### config.mk
export PLATFORM = ihp-sg13g2
export DESIGN_NAME = opb_regbank_ppc2simulink
export DESIGN_NICKNAME = d
export VERILOG_FILES = /design/src/rtl/opb_regbank_pkg.sv /design/src/rtl/opb_regbank_word.sv /design/src/rtl/opb_regbank_ppc2simulink.sv
export SDC_FILE = /design/constraint.sdc
export NUM_CORES = 1
export LEC_CHECK = 0
export BUFFER_PORTS_ARGS = -buffer_cell sg13g2_buf_2
export CORE_MARGIN = 25
export CORE_UTILIZATION = 55
export CTS_CLUSTER_DIAMETER = 200
export DETAILED_ROUTE_END_ITERATION = 10
export GPL_TIMING_DRIVEN = 1
export PLACE_DENSITY = 0.87
export SYNTH_ARGS = -nofsm -noshare
export SYNTH_HDL_FRONTEND = slang
export SYNTH_SLANG_ARGS = --single-unit
### constraint.sdc
create_clock -name OPB_Clk -period 2.3 [get_ports OPB_Clk]
set_clock_uncertainty 0.15 [all_clocks]
set_input_delay 0.46 -clock OPB_Clk [delete_from_list [all_inputs] [get_ports OPB_Clk]]
set_output_delay 0.46 -clock OPB_Clk [all_outputs]
set_load 0.01 [all_outputs]
### src/rtl/opb_regbank_pkg.sv
// opb_regbank_pkg: shared FSM type, address-decode constants and parameter checks
package opb_regbank_pkg;

    typedef enum logic {IDLE = 1'b0, ACK = 1'b1} state_t;

    localparam logic [5:0] COMMIT_IDX = 6'd32;
    localparam int         IDX_MSB    = 24;
    localparam int         IDX_LSB    = 29;

    function automatic bit num_regs_ok(input int n);
        return n >= 1 && n <= 16;
    endfunction

endpackage

### src/rtl/opb_regbank_word.sv
// opb_regbank_word: one 32-bit byte-enabled register with optional shadow/commit stage
module opb_regbank_word #(
    parameter bit DOUBLE_BUF = 1'b0
) (
    input  logic        clk_i,
    input  logic        rst_ni,
    input  logic        we_i,
    input  logic        commit_i,
    input  logic [3:0]  be_i,
    input  logic [31:0] wdata_i,
    output logic [31:0] rdata_o,
    output logic [31:0] data_o
);

    logic [31:0] shadow_q, shadow_d, data_q;

    always_comb begin
        shadow_d = shadow_q;
        for (int b = 0; b < 4; b++)
            if (we_i && be_i[b]) shadow_d[8*b +: 8] = wdata_i[8*b +: 8];
    end

    // Without double buffering the output tracks the register on the write edge
    always_ff @(posedge clk_i or negedge rst_ni) begin
        if (!rst_ni) begin
            shadow_q <= '0;
            data_q   <= '0;
        end else begin
            shadow_q <= shadow_d;
            data_q   <= DOUBLE_BUF ? (commit_i ? shadow_q : data_q) : shadow_d;
        end
    end

    assign rdata_o = shadow_q;
    assign data_o  = data_q;

endmodule

### src/rtl/opb_regbank_ppc2simulink.sv
// opb_regbank_ppc2simulink: OPB slave exposing C_NUM_REGS user registers, optionally
// double-buffered behind a commit register at word index 32
module opb_regbank_ppc2simulink
    import opb_regbank_pkg::*;
#(
    parameter logic [31:0] C_BASEADDR   = 32'h01003400,
    parameter logic [31:0] C_HIGHADDR   = 32'h010034FF,
    parameter int          C_NUM_REGS   = 4,
    parameter int          C_DOUBLE_BUF = 0
) (
    input  logic                      OPB_Clk,
    input  logic                      OPB_Rst_n,
    input  logic [0:31]               OPB_ABus,
    input  logic [0:3]                OPB_BE,
    input  logic [0:31]               OPB_DBus,
    input  logic                      OPB_RNW,
    input  logic                      OPB_select,
    input  logic                      OPB_seqAddr,
    output logic [0:31]               Sl_DBus,
    output logic                      Sl_xferAck,
    output logic                      Sl_errAck,
    output logic                      Sl_retry,
    output logic                      Sl_toutSup,
    output logic [C_NUM_REGS*32-1:0]  user_data_out,
    output logic [C_NUM_REGS-1:0]     user_we
);

    if (!num_regs_ok(C_NUM_REGS)) begin : g_bad_num_regs
        $error("C_NUM_REGS must be in 1..16");
    end
    if (C_BASEADDR[7:0] != 8'h00) begin : g_bad_base
        $error("C_BASEADDR must be 256-byte aligned");
    end

    state_t                  state_q, state_d;
    logic                    hit, wr, commit;
    logic [5:0]              idx;
    logic [31:0]             rdata;
    logic [31:0]             rd [C_NUM_REGS];
    logic [C_NUM_REGS-1:0]   we_vec, user_we_q, user_we_d;
    logic                    unused_seq;

    assign unused_seq = OPB_seqAddr;
    assign hit    = OPB_select && OPB_ABus >= C_BASEADDR && OPB_ABus <= C_HIGHADDR;
    assign idx    = OPB_ABus[IDX_MSB:IDX_LSB];
    assign wr     = state_q == ACK && hit && !OPB_RNW;
    assign commit = C_DOUBLE_BUF != 0 && wr && idx == COMMIT_IDX;

    always_ff @(posedge OPB_Clk or negedge OPB_Rst_n) begin
        if (!OPB_Rst_n) state_q <= IDLE;
        else            state_q <= state_d;
    end

    // ACK always returns to IDLE so a held select starts a fresh transfer
    always_comb begin
        state_d = state_q == IDLE && hit ? ACK : IDLE;
    end

    always_comb begin
        Sl_xferAck = state_q == ACK;
        Sl_DBus    = state_q == ACK && OPB_RNW ? rdata : '0;
        Sl_errAck  = 1'b0;
        Sl_retry   = 1'b0;
        Sl_toutSup = 1'b0;
    end

    always_comb begin
        rdata = '0;
        for (int i = 0; i < C_NUM_REGS; i++)
            if (idx == 6'(i)) rdata = rd[i];
    end

    always_comb begin
        we_vec = '0;
        for (int i = 0; i < C_NUM_REGS; i++)
            we_vec[i] = wr && idx == 6'(i);
        user_we_d = C_DOUBLE_BUF != 0 ? {C_NUM_REGS{commit}} : we_vec;
    end

    always_ff @(posedge OPB_Clk or negedge OPB_Rst_n) begin
        if (!OPB_Rst_n) user_we_q <= '0;
        else            user_we_q <= user_we_d;
    end

    assign user_we = user_we_q;

    for (genvar g = 0; g < C_NUM_REGS; g++) begin : g_word
        opb_regbank_word #(.DOUBLE_BUF(C_DOUBLE_BUF != 0)) u_word (
            .clk_i    (OPB_Clk),
            .rst_ni   (OPB_Rst_n),
            .we_i     (we_vec[g]),
            .commit_i (commit),
            .be_i     (OPB_BE),
            .wdata_i  (OPB_DBus),
            .rdata_o  (rd[g]),
            .data_o   (user_data_out[32*g +: 32])
        );
    end

endmodule

==> reports/results.ini, run 1 <==
[synthesis]
synth_seq_area_share = 0.5663
ys.warnings.count = 1
avgSynthCellArea_sq_um = 24.49
synth_area_sq_um = 11510
synth_cells = 470
synth_area_leader_cell = dfrbpq_1
synth.area.top_cells = dfrbpq_1 (57%), mux2_1 (20%), a22oi_1 (6.0%)
synth-seq-cells = 133
synth_top_cell_area_share = 0.5663
ys_types = 23

[place]
pre_cts_slack_ns = 0.009098
dpl.hpwl_mm = 23.74
routabilityCongestion = 0.6066
dpl_cell_area_sq_um = 13600
io_buffers = 234

[grt]
grt_overflow = 0
grt_pass1_wl_mm = 44.99
grt_max_degree = 17
antenna_found_initial = 0
grt_pass1_vias = 5423
grt_usage = 0.1055

[routing]
firstDrtPassIters = 4
detail-route-antenna-nets = 0
drt_iter0_markers = 405
num_vias = 5293
remaining_drc_errors = 0
drt-total-wl_mm = 30.91
routedWlPerCell_um = 38.49
viasPerCell = 6.592

[clock_tree]
clk_latency_ns = 0.36
cts_max_level = 5
cts_buffer_depth = 3
cts_root_buf = buf_8
cts_made_buffers = 49
cts.sinks = 133
tritoncts = built
postCtsHoldBufs = 0
clk_pin_slew_ns = 0.02

[setup_path]
start_kind = primary input
required_ns = 1.69
critical_path_class = in -> out
end_kind = primary output
rrSetupSlack_ns = 0.80
cp.arrival_ns = 1.62
path_max_fanout = 6

[layout]
fin_nets = 873
area_growth_syn_to_layout_pct = 32.13
fin_area_sq_um = 15210
layout-drive-gt1-share = 0.4321
final_common_cell = buf_2
layout_common_cells = buf_2 (270), dfrbpq_1 (133), mux2_1 (128)
n_antenna_cell = 0

[sta]
fin_ws_ns = 0.06561
max_freq_mhz = 447.6
period_needed_ns = 2.234
rsz0062_at_grt = yes
max_slew_margin = 0.8591
slew_violations = 0
fanout_violations = 1
finalHoldViolCount = 0
setup_viol = 0
tightest_slew_ns = 0.3533
fin_crit_sh = 0.9715

[floorplan]
rows = 37
initial_core_util = 0.5714
die_y_um = 194.7
io_pins = 241
fp.coreArea_sq_um = 20140
fp.dieW_um = 194.7
tap_cells = 0
floorplan.die_area_sq_um = 37890

[power_and_ir_drop]
powerDensity_nw_per_um2 = 405.1
ir_drop_v = 0.007292
p_leak_nw = 450.8

[worst_hold_path]
min_path_type = in -> reg

[status]
outcome = complete, but fails checks
violations = max-fanout violations

[flow_run]
maxCapViolCount = 0

## cell families after synthesis
group | after synthesis | synth area share
flops | 133 | 0.5663
other cells | 1 | 0.0006307
simple gates | 60 | 0.07742
buf+inv | 52 | 0.06828
mux | 128 | 0.2018
compound gates | 96 | 0.08557
## timing repair
item | in CTS | in global routing
setup endpoints to repair | 1 | 26
setup buffers | 1 | 4
gates resized for setup | 0 | 10
cloned | 0 | 0
pin swaps | 1 | 2
## cells in the mapped netlist
cell	number
dfrbpq_1	133
mux2_1	128
a22oi_1	64
a21oi_1	32
buf_8	22
or4_1	17
nor4_2	16
buf_1	9
buf_2	9
buf_4	6
inv_1	6
nand3b_1	5
nor3_1	5
nor3_2	4
nor2_1	3
nor4_1	3
and2_1	2
nand2_1	1
nand2b_1	1
nand3_1	1
nand4_1	1
or3_1	1
tielo	1
## stage by stage
step | utilization | hold WS (ns) | cells | TNS, ns | total power, mW
final | 0.7550 | 0.1587 | 803 | 0 | 6.160
after CTS | 0.7518 | 0.1351 | 799 | -0.0003449 | 6.166
after global routing | 0.7550 | 0.1272 | 803 | -0.01644 | 6.292
after global placement | 0.6753 | 0.1694 | 744 | 0 | 3.265
after detailed placement | 0.6753 | 0.1738 | 744 | 0 | 3.271
after floorplan | - | 0.1854 | 472 | 0 | 3.180
## state kept, by name (all words and copies together), names as in the netlist
signal and flops:
user_we 4, Sl_xferAck 1, g_word.u_word.rdata_o 128
## final timing paths
| path | from | endpoint | depth (start not counted) |
|---|---|---|---|
| min in group asynchronous | OPB_Rst_n | g_word[3].u_word.rdata_o[1]$_DFFE_PN0P_ | 1 |
| worst max register to register | Sl_xferAck$_DFF_PN0_ | g_word[2].u_word.rdata_o[19]$_DFFE_PN0P_ | 5 |
| worst min register to register | g_word[2].u_word.rdata_o[16]$_DFFE_PN0P_ | g_word[2].u_word.rdata_o[16]$_DFFE_PN0P_ | 1 |
| worst min-delay path | OPB_DBus[6] | g_word[2].u_word.rdata_o[25]$_DFFE_PN0P_ | 2 |
| worst max-delay path | OPB_ABus[25] | Sl_DBus[2] | 9 |
| max in group asynchronous | OPB_Rst_n | g_word[3].u_word.rdata_o[18]$_DFFE_PN0P_ | 4 |
## layout make-up
cell class | instances | area [sq um]
clock inverters | 5 | 27.22
inverters | 6 | 32.66
flip-flops and latches | 133 | 6516
multi-input cells | 284 | 4202
clock buffers | 49 | 1504
repair buffers | 323 | 2903
fillers | 754 | 4933
tie cells | 3 | 21.77
## worst max-delay path, cell delays in order
cell	delay [ns]
buf_2	0.06
or4_2	0.32
nor3_2	0.13
buf_1	0.10
buf_1	0.07
buf_1	0.13
a22oi_1	0.10
a21oi_1	0.12
buf_2	0.13
## where the power goes
| part | internal (mW) | total (mW) | switching (mW) |
|---|---|---|---|
| logic | 0.0439 | 0.118 | 0.0739 |
| clock network | 2.06 | 2.91 | 0.845 |
| registers | 3.13 | 3.13 | 0.00000000204 |
| total | 5.24 | 6.16 | 0.919 |
## metal layers
metal   global-route usage  part of all wire  routed length, um  vias up
Metal5                   0            0.0023                 70        -
Metal3              0.1527              0.41              12690      154
Metal1                   -                 -                  -     2557
Metal2              0.2800              0.56              17240     2574
Metal4            0.003774             0.029                905        8
Note: power is estimated with default switching activity, not from simulation.
==> run 2: changes to the inputs <==
- CTS_BUF_LIST: not set -> sg13g2_buf_4
==> reports/results.ini, run 2 (synthesized netlist as in run 1, its figures left out) <==
[routing]
drt_iter0_markers = 348  ; -14%
num_vias = 5182  ; -2.1%
firstDrtPassIters = 4  ; unchanged
detail-route-antenna-nets = 0  ; unchanged
viasPerCell = 6.469  ; -1.9%
routedWlPerCell_um = 37.88  ; -1.6%
drt-total-wl_mm = 30.34  ; -1.8%
remaining_drc_errors = 0  ; unchanged

[sta]
finalHoldViolCount = 0  ; unchanged
rsz0062_at_grt = no
period_needed_ns = 2.261  ; +0.02673 ns
max_slew_margin = 0.8738  ; +0.01467
max_freq_mhz = 442.3  ; -1.2%
setup_viol = 0  ; unchanged
fanout_violations = 1  ; unchanged
tns_ns = 0  ; unchanged
tightest_slew_ns = 0.3165  ; -0.03679 ns
fin_crit_sh = 0.9831  ; +0.01162
slew_violations = 0  ; unchanged

[layout]
layout-drive-gt1-share = 0.4270  ; -0.005163
fillers = 850  ; +13%
fin_nets = 871  ; -0.23%
area_growth_syn_to_layout_pct = 25.00
n_antenna_cell = 0  ; unchanged
largest_register_ffs = 128  ; unchanged
layout_common_cells = buf_2 (265), dfrbpq_1 (133), mux2_1 (128)
final_common_cell = buf_2
final_util = 0.7143  ; -0.04072

[setup_path]
path_max_fanout = 6  ; unchanged
max_stage_delay_ns = 0.20  ; -0.12 ns
critPathSlowestCell = or4_1
cp.buffers_inverters = 5  ; unchanged
cp.arrival_ns = 1.65  ; +0.03 ns
crit_chain = buf_2 > or4_1 > buf_4 > nor3_2 > buf_2 > buf_1 > a22oi_1 > a21oi_1 > buf_2
crit_family = buffers and inverters
critical_path_class = in -> out
end_kind = primary output
required_ns = 1.69  ; about the same
cpMostUsedCell = buf_2
start_kind = primary input

[clock_tree]
tritoncts = built
clk_pin_slew_ns = 0.04  ; +0.02 ns
cts_max_level = 5  ; unchanged
cts_root_buf = buf_4
cts.sinks = 133  ; unchanged
clk_latency_ns = 0.37  ; about the same
postCtsHoldBufs = 0  ; unchanged
cts_made_buffers = 49  ; unchanged
cts_buffer_depth = 3  ; unchanged

[power_and_ir_drop]
powerDensity_nw_per_um2 = 321.3  ; -21%
p_total_mw = 4.622  ; -25%
ir_drop_v = 0.004661  ; -36%
p_leak_nw = 467.7  ; +3.7%

[status]
violations = max-fanout violations
outcome = complete, but fails checks

[place]
io_buffers = 234  ; unchanged
routabilityCongestion = 0.6066  ; unchanged
dpl.hpwl_mm = 23.74  ; unchanged

[grt]
antenna_found_initial = 0  ; unchanged
grt_pass1_wl_mm = 44.33  ; -1.5%
grt_pass1_vias = 5378  ; -0.83%
grt_max_degree = 17  ; unchanged
grt_overflow = 0  ; unchanged
grt_usage = 0.1039  ; -0.001612

[flow_run]
maxCapViolCount = 0  ; unchanged

[floorplan]
io_pins = 241  ; unchanged
fp.coreArea_sq_um = 20140  ; unchanged
tap_cells = 0  ; unchanged
initial_core_util = 0.5714  ; unchanged
floorplan.die_area_sq_um = 37890  ; unchanged
fp.dieW_um = 194.7  ; unchanged
die_y_um = 194.7  ; unchanged
rows = 37  ; unchanged

[worst_hold_path]
min_path_type = in -> reg

## run 2: worst paths after layout
kind	startpoint	to	slack, ns	depth (start not counted)
max in group asynchronous	OPB_Rst_n	g_word[3].u_word.rdata_o[18]$_DFFE_PN0P_	1.18	4
max	OPB_ABus[26]	Sl_DBus[12]	0.04	9
max reg2reg	Sl_xferAck$_DFF_PN0_	g_word[2].u_word.rdata_o[20]$_DFFE_PN0P_	0.81	5
min	OPB_DBus[6]	g_word[2].u_word.rdata_o[25]$_DFFE_PN0P_	0.14	2
min reg2reg	g_word[2].u_word.rdata_o[24]$_DFFE_PN0P_	g_word[2].u_word.rdata_o[24]$_DFFE_PN0P_	0.18	1
min in group asynchronous	OPB_Rst_n	g_word[3].u_word.rdata_o[1]$_DFFE_PN0P_	0.20	1
## run 2: per-stage QoR
stage / cells / instance area [sq um] / setup slack (ns) / hold slack [ns]
5_1_grt: 801 / 14390 / 0.006517 / 0.09402
4_1_cts: 802 / 14380 / 0.04630 / 0.1242
3_5_place_dp: 744 / 13600 / 0.009098 / 0.1738
3_3_place_gp: 744 / 13600 / 0.08159 / 0.1694
2_1_floorplan: 472 / 11520 / 0.3738 / 0.1854
6_report: 801 / 14390 / 0.03888 / 0.1414
## run 2: final cells by class
cell class | instances | area [sq um] | share of cell area
tie | 3 | 21.77 | 0.001513
clock inverter | 5 | 27.22 | 0.001892
multi-input combinational | 284 | 4200 | 0.2920
timing repair buffer | 321 | 2878 | 0.2000
sequential | 133 | 6516 | 0.4529
clock buffer | 49 | 711.2 | 0.04944
inverter | 6 | 32.66 | 0.002270
## run 2: layer usage
metal | part of all wire | vias to the layer above | track usage | wire, um
Metal1 | - | 2547 | - | -
Metal2 | 0.55 | 2479 | 0.2742 | 16720
Metal5 | 0 | - | 0 | 0
Metal4 | 0.031 | 0 | 0.001715 | 944
Metal3 | 0.42 | 156 | 0.1531 | 12670
## run 2: power by group
group	switching, mW	internal, mW
Combinational	0.0734	0.0437
Sequential	0.00000000210	3.12
Clock	0.600	0.782
## run 2: repair_timing
item	in CTS	in global routing
resized for setup	1	4
endpoints found under the setup margin	4	15
pin swaps	3	1
setup buffers	4	0
==> run 3: changes to the inputs <==
- ABC_CLOCK_PERIOD_IN_PS: not set -> 2300
- RECOVER_POWER: not set -> 100
- SKIP_LAST_GASP: not set -> 1
==> reports/results.ini, run 3 (synthesized netlist as in run 1, its figures left out) <==
[status]
outcome = complete, but fails checks
violations = max-fanout violations

[grt]
grt_overflow = 0  ; unchanged
antenna_found_initial = 0  ; unchanged
grt_pass1_wl_mm = 44.33  ; unchanged
grt_usage = 0.1039  ; unchanged
grt_max_degree = 17  ; unchanged
grt_pass1_vias = 5378  ; unchanged

[setup_path]
rrSetupSlack_ns = 0.70  ; -0.11 ns
start_kind = primary input
critical_path_class = in -> out
required_ns = 1.69  ; about the same
cp.arrival_ns = 1.66  ; about the same
crit_start = OPB_ABus[26]
reg2reg_from = Sl_xferAck$_DFF_PN0_
reg2reg_to = g_word[1].u_word.rdata_o[7]$_DFFE_PN0P_
r2r_cells = 5  ; unchanged
end_kind = primary output
path_max_fanout = 6  ; unchanged

[layout]
finalNonFillerCells = 801  ; unchanged
final_common_cell = buf_1
layout-drive-gt1-share = 0.1898  ; -0.2372
largest_register_ffs = 128  ; unchanged
fillers = 972  ; +14%
n_antenna_cell = 0  ; unchanged
multiInputGateArea_sq_um = 4026  ; -4.1%
fin_nets = 871  ; unchanged
area_growth_syn_to_layout_pct = 20.75
layout_common_cells = buf_1 (222), dfrbpq_1 (133), mux2_1 (128)
ff_latch_area_sq_um = 6516  ; unchanged

[power_and_ir_drop]
p_switching_mw = 0.6701  ; -0.47%
powerDensity_nw_per_um2 = 332.3  ; +3.4%
p_sw_frac = 0.1451  ; -0.0005587
p_leak_nw = 465.3  ; -0.51%
p_total_mw = 4.618  ; about the same
p_int_mw = 3.947  ; about the same
pwr-share-seq = 0.676  ; about the same
ir_drop_v = 0.004640  ; -0.43%
p_clk_frac = 0.299  ; about the same
pwr-share-comb = 0.025  ; about the same

[clock_tree]
cts_made_buffers = 49  ; unchanged
cts.sinks = 133  ; unchanged
cts_root_buf = buf_4
clk_latency_ns = 0.37  ; about the same
tritoncts = built
cts_buffer_depth = 3  ; unchanged
clk_pin_slew_ns = 0.04  ; about the same
cts_max_level = 5  ; unchanged

[sta]
tns_ns = 0  ; unchanged
slew_violations = 0  ; unchanged
period_needed_ns = 2.274  ; +0.01310 ns
rsz0062_at_grt = no
fanout_violations = 1  ; unchanged
finalHoldViolCount = 0  ; unchanged
tightest_slew_ns = 0.3116  ; -0.004918 ns
setup_viol = 0  ; unchanged
max_slew_margin = 0.8757  ; +0.001962
max_freq_mhz = 439.7  ; -0.58%
fin_crit_sh = 0.9888  ; +0.005696

[routing]
routedWlPerCell_um = 37.76  ; -0.32%
wirelength_metal2_mm = 16.41  ; -1.9%
drt-total-wl_mm = 30.24  ; -0.32%
num_vias = 5274  ; +1.8%
route.metal4.wl_mm = 1.101  ; +17%
viasPerCell = 6.584  ; +1.8%
drt_iter0_markers = 356  ; +2.3%
remaining_drc_errors = 0  ; unchanged
detail-route-antenna-nets = 0  ; unchanged
firstDrtPassIters = 5  ; +1
dr_wl_metal3_mm = 12.67  ; about the same

[worst_hold_path]
min_to = g_word[0].u_word.rdata_o[2]$_DFFE_PN0P_
hp-start = OPB_DBus[29]
min_path_cells = 2  ; unchanged
min_path_type = in -> reg

[floorplan]
fp.dieW_um = 194.7  ; unchanged
floorplan.die_area_sq_um = 37890  ; unchanged
initial_core_util = 0.5714  ; unchanged
io_pins = 241  ; unchanged
tap_cells = 0  ; unchanged
die_y_um = 194.7  ; unchanged
rows = 37  ; unchanged
fp.coreArea_sq_um = 20140  ; unchanged

[place]
routabilityCongestion = 0.6066  ; unchanged
dpl.hpwl_mm = 23.74  ; unchanged
placed_cells = 744  ; unchanged
io_buffers = 234  ; unchanged

[flow_run]
maxCapViolCount = 0  ; unchanged

-- run 3: how the worst max path moves through the flow --
stage | endpoint | slack, ns | cells past startpoint
5_1_grt | Sl_DBus[12] | 0.007 | 9
3_3_place_gp | Sl_DBus[8] | 0.08 | 8
6_report | Sl_DBus[12] | 0.03 | 9
3_5_place_dp | Sl_DBus[3] | 0.009 | 8
2_1_floorplan | Sl_DBus[10] | 0.37 | 6
4_1_cts | Sl_DBus[12] | 0.05 | 9
-- run 3: power groups by stage --
stage	registers (mW)	logic (mW)	clock network (mW)
detailed placement	3.16	0.114	0
finish	3.12	0.116	1.38
floorplan	3.16	0.0208	0
global placement	3.16	0.108	0
CTS	3.12	0.115	1.39
global route	3.12	0.125	1.51
-- run 3: stage by stage --
step	area (sq um)	setup slack (ns)	util	hold WS [ns]
3_5_place_dp	13600	0.009098	0.6753	0.1738
4_1_cts	14380	0.04630	0.7140	0.1242
2_1_floorplan	11520	0.3738	-	0.1854
6_report	13900	0.02578	0.6900	0.1414
3_3_place_gp	13600	0.08159	0.6753	0.1694
5_1_grt	13900	0.006518	0.6900	0.09403
-- run 3: routing by layer --
layer,share of wire,up-vias,GRT usage
Metal5,0.0020,-,0
Metal4,0.036,4,0.001715
Metal3,0.42,207,0.1531
Metal2,0.54,2514,0.2742
Metal1,-,2549,-
-- run 3: final cells by class --
type | instances | area share
sequential | 133 | 0.4689
multi-input combinational | 284 | 0.2897
timing repair buffer | 321 | 0.1844
clock buffer | 49 | 0.05118
inverter | 6 | 0.002350
clock inverter | 5 | 0.001958
tie | 3 | 0.001567
-- run 3: critical path, stage by stage --
cell	delay (ns)
buf_2	0.06
or4_1	0.20
buf_4	0.10
nor3_2	0.12
buf_2	0.15
buf_1	0.17
a22oi_1	0.13
a21oi_1	0.15
buf_2	0.12
-- run 3: what timing repair did --
action / in CTS / in global routing
pin swaps: 3 / 1
resized for setup: 1 / 4
setup endpoints to repair: 4 / 15
endpoints found under the hold margin: 0 / 0
hold buffers: 0 / 0
setup buffers: 4 / 0
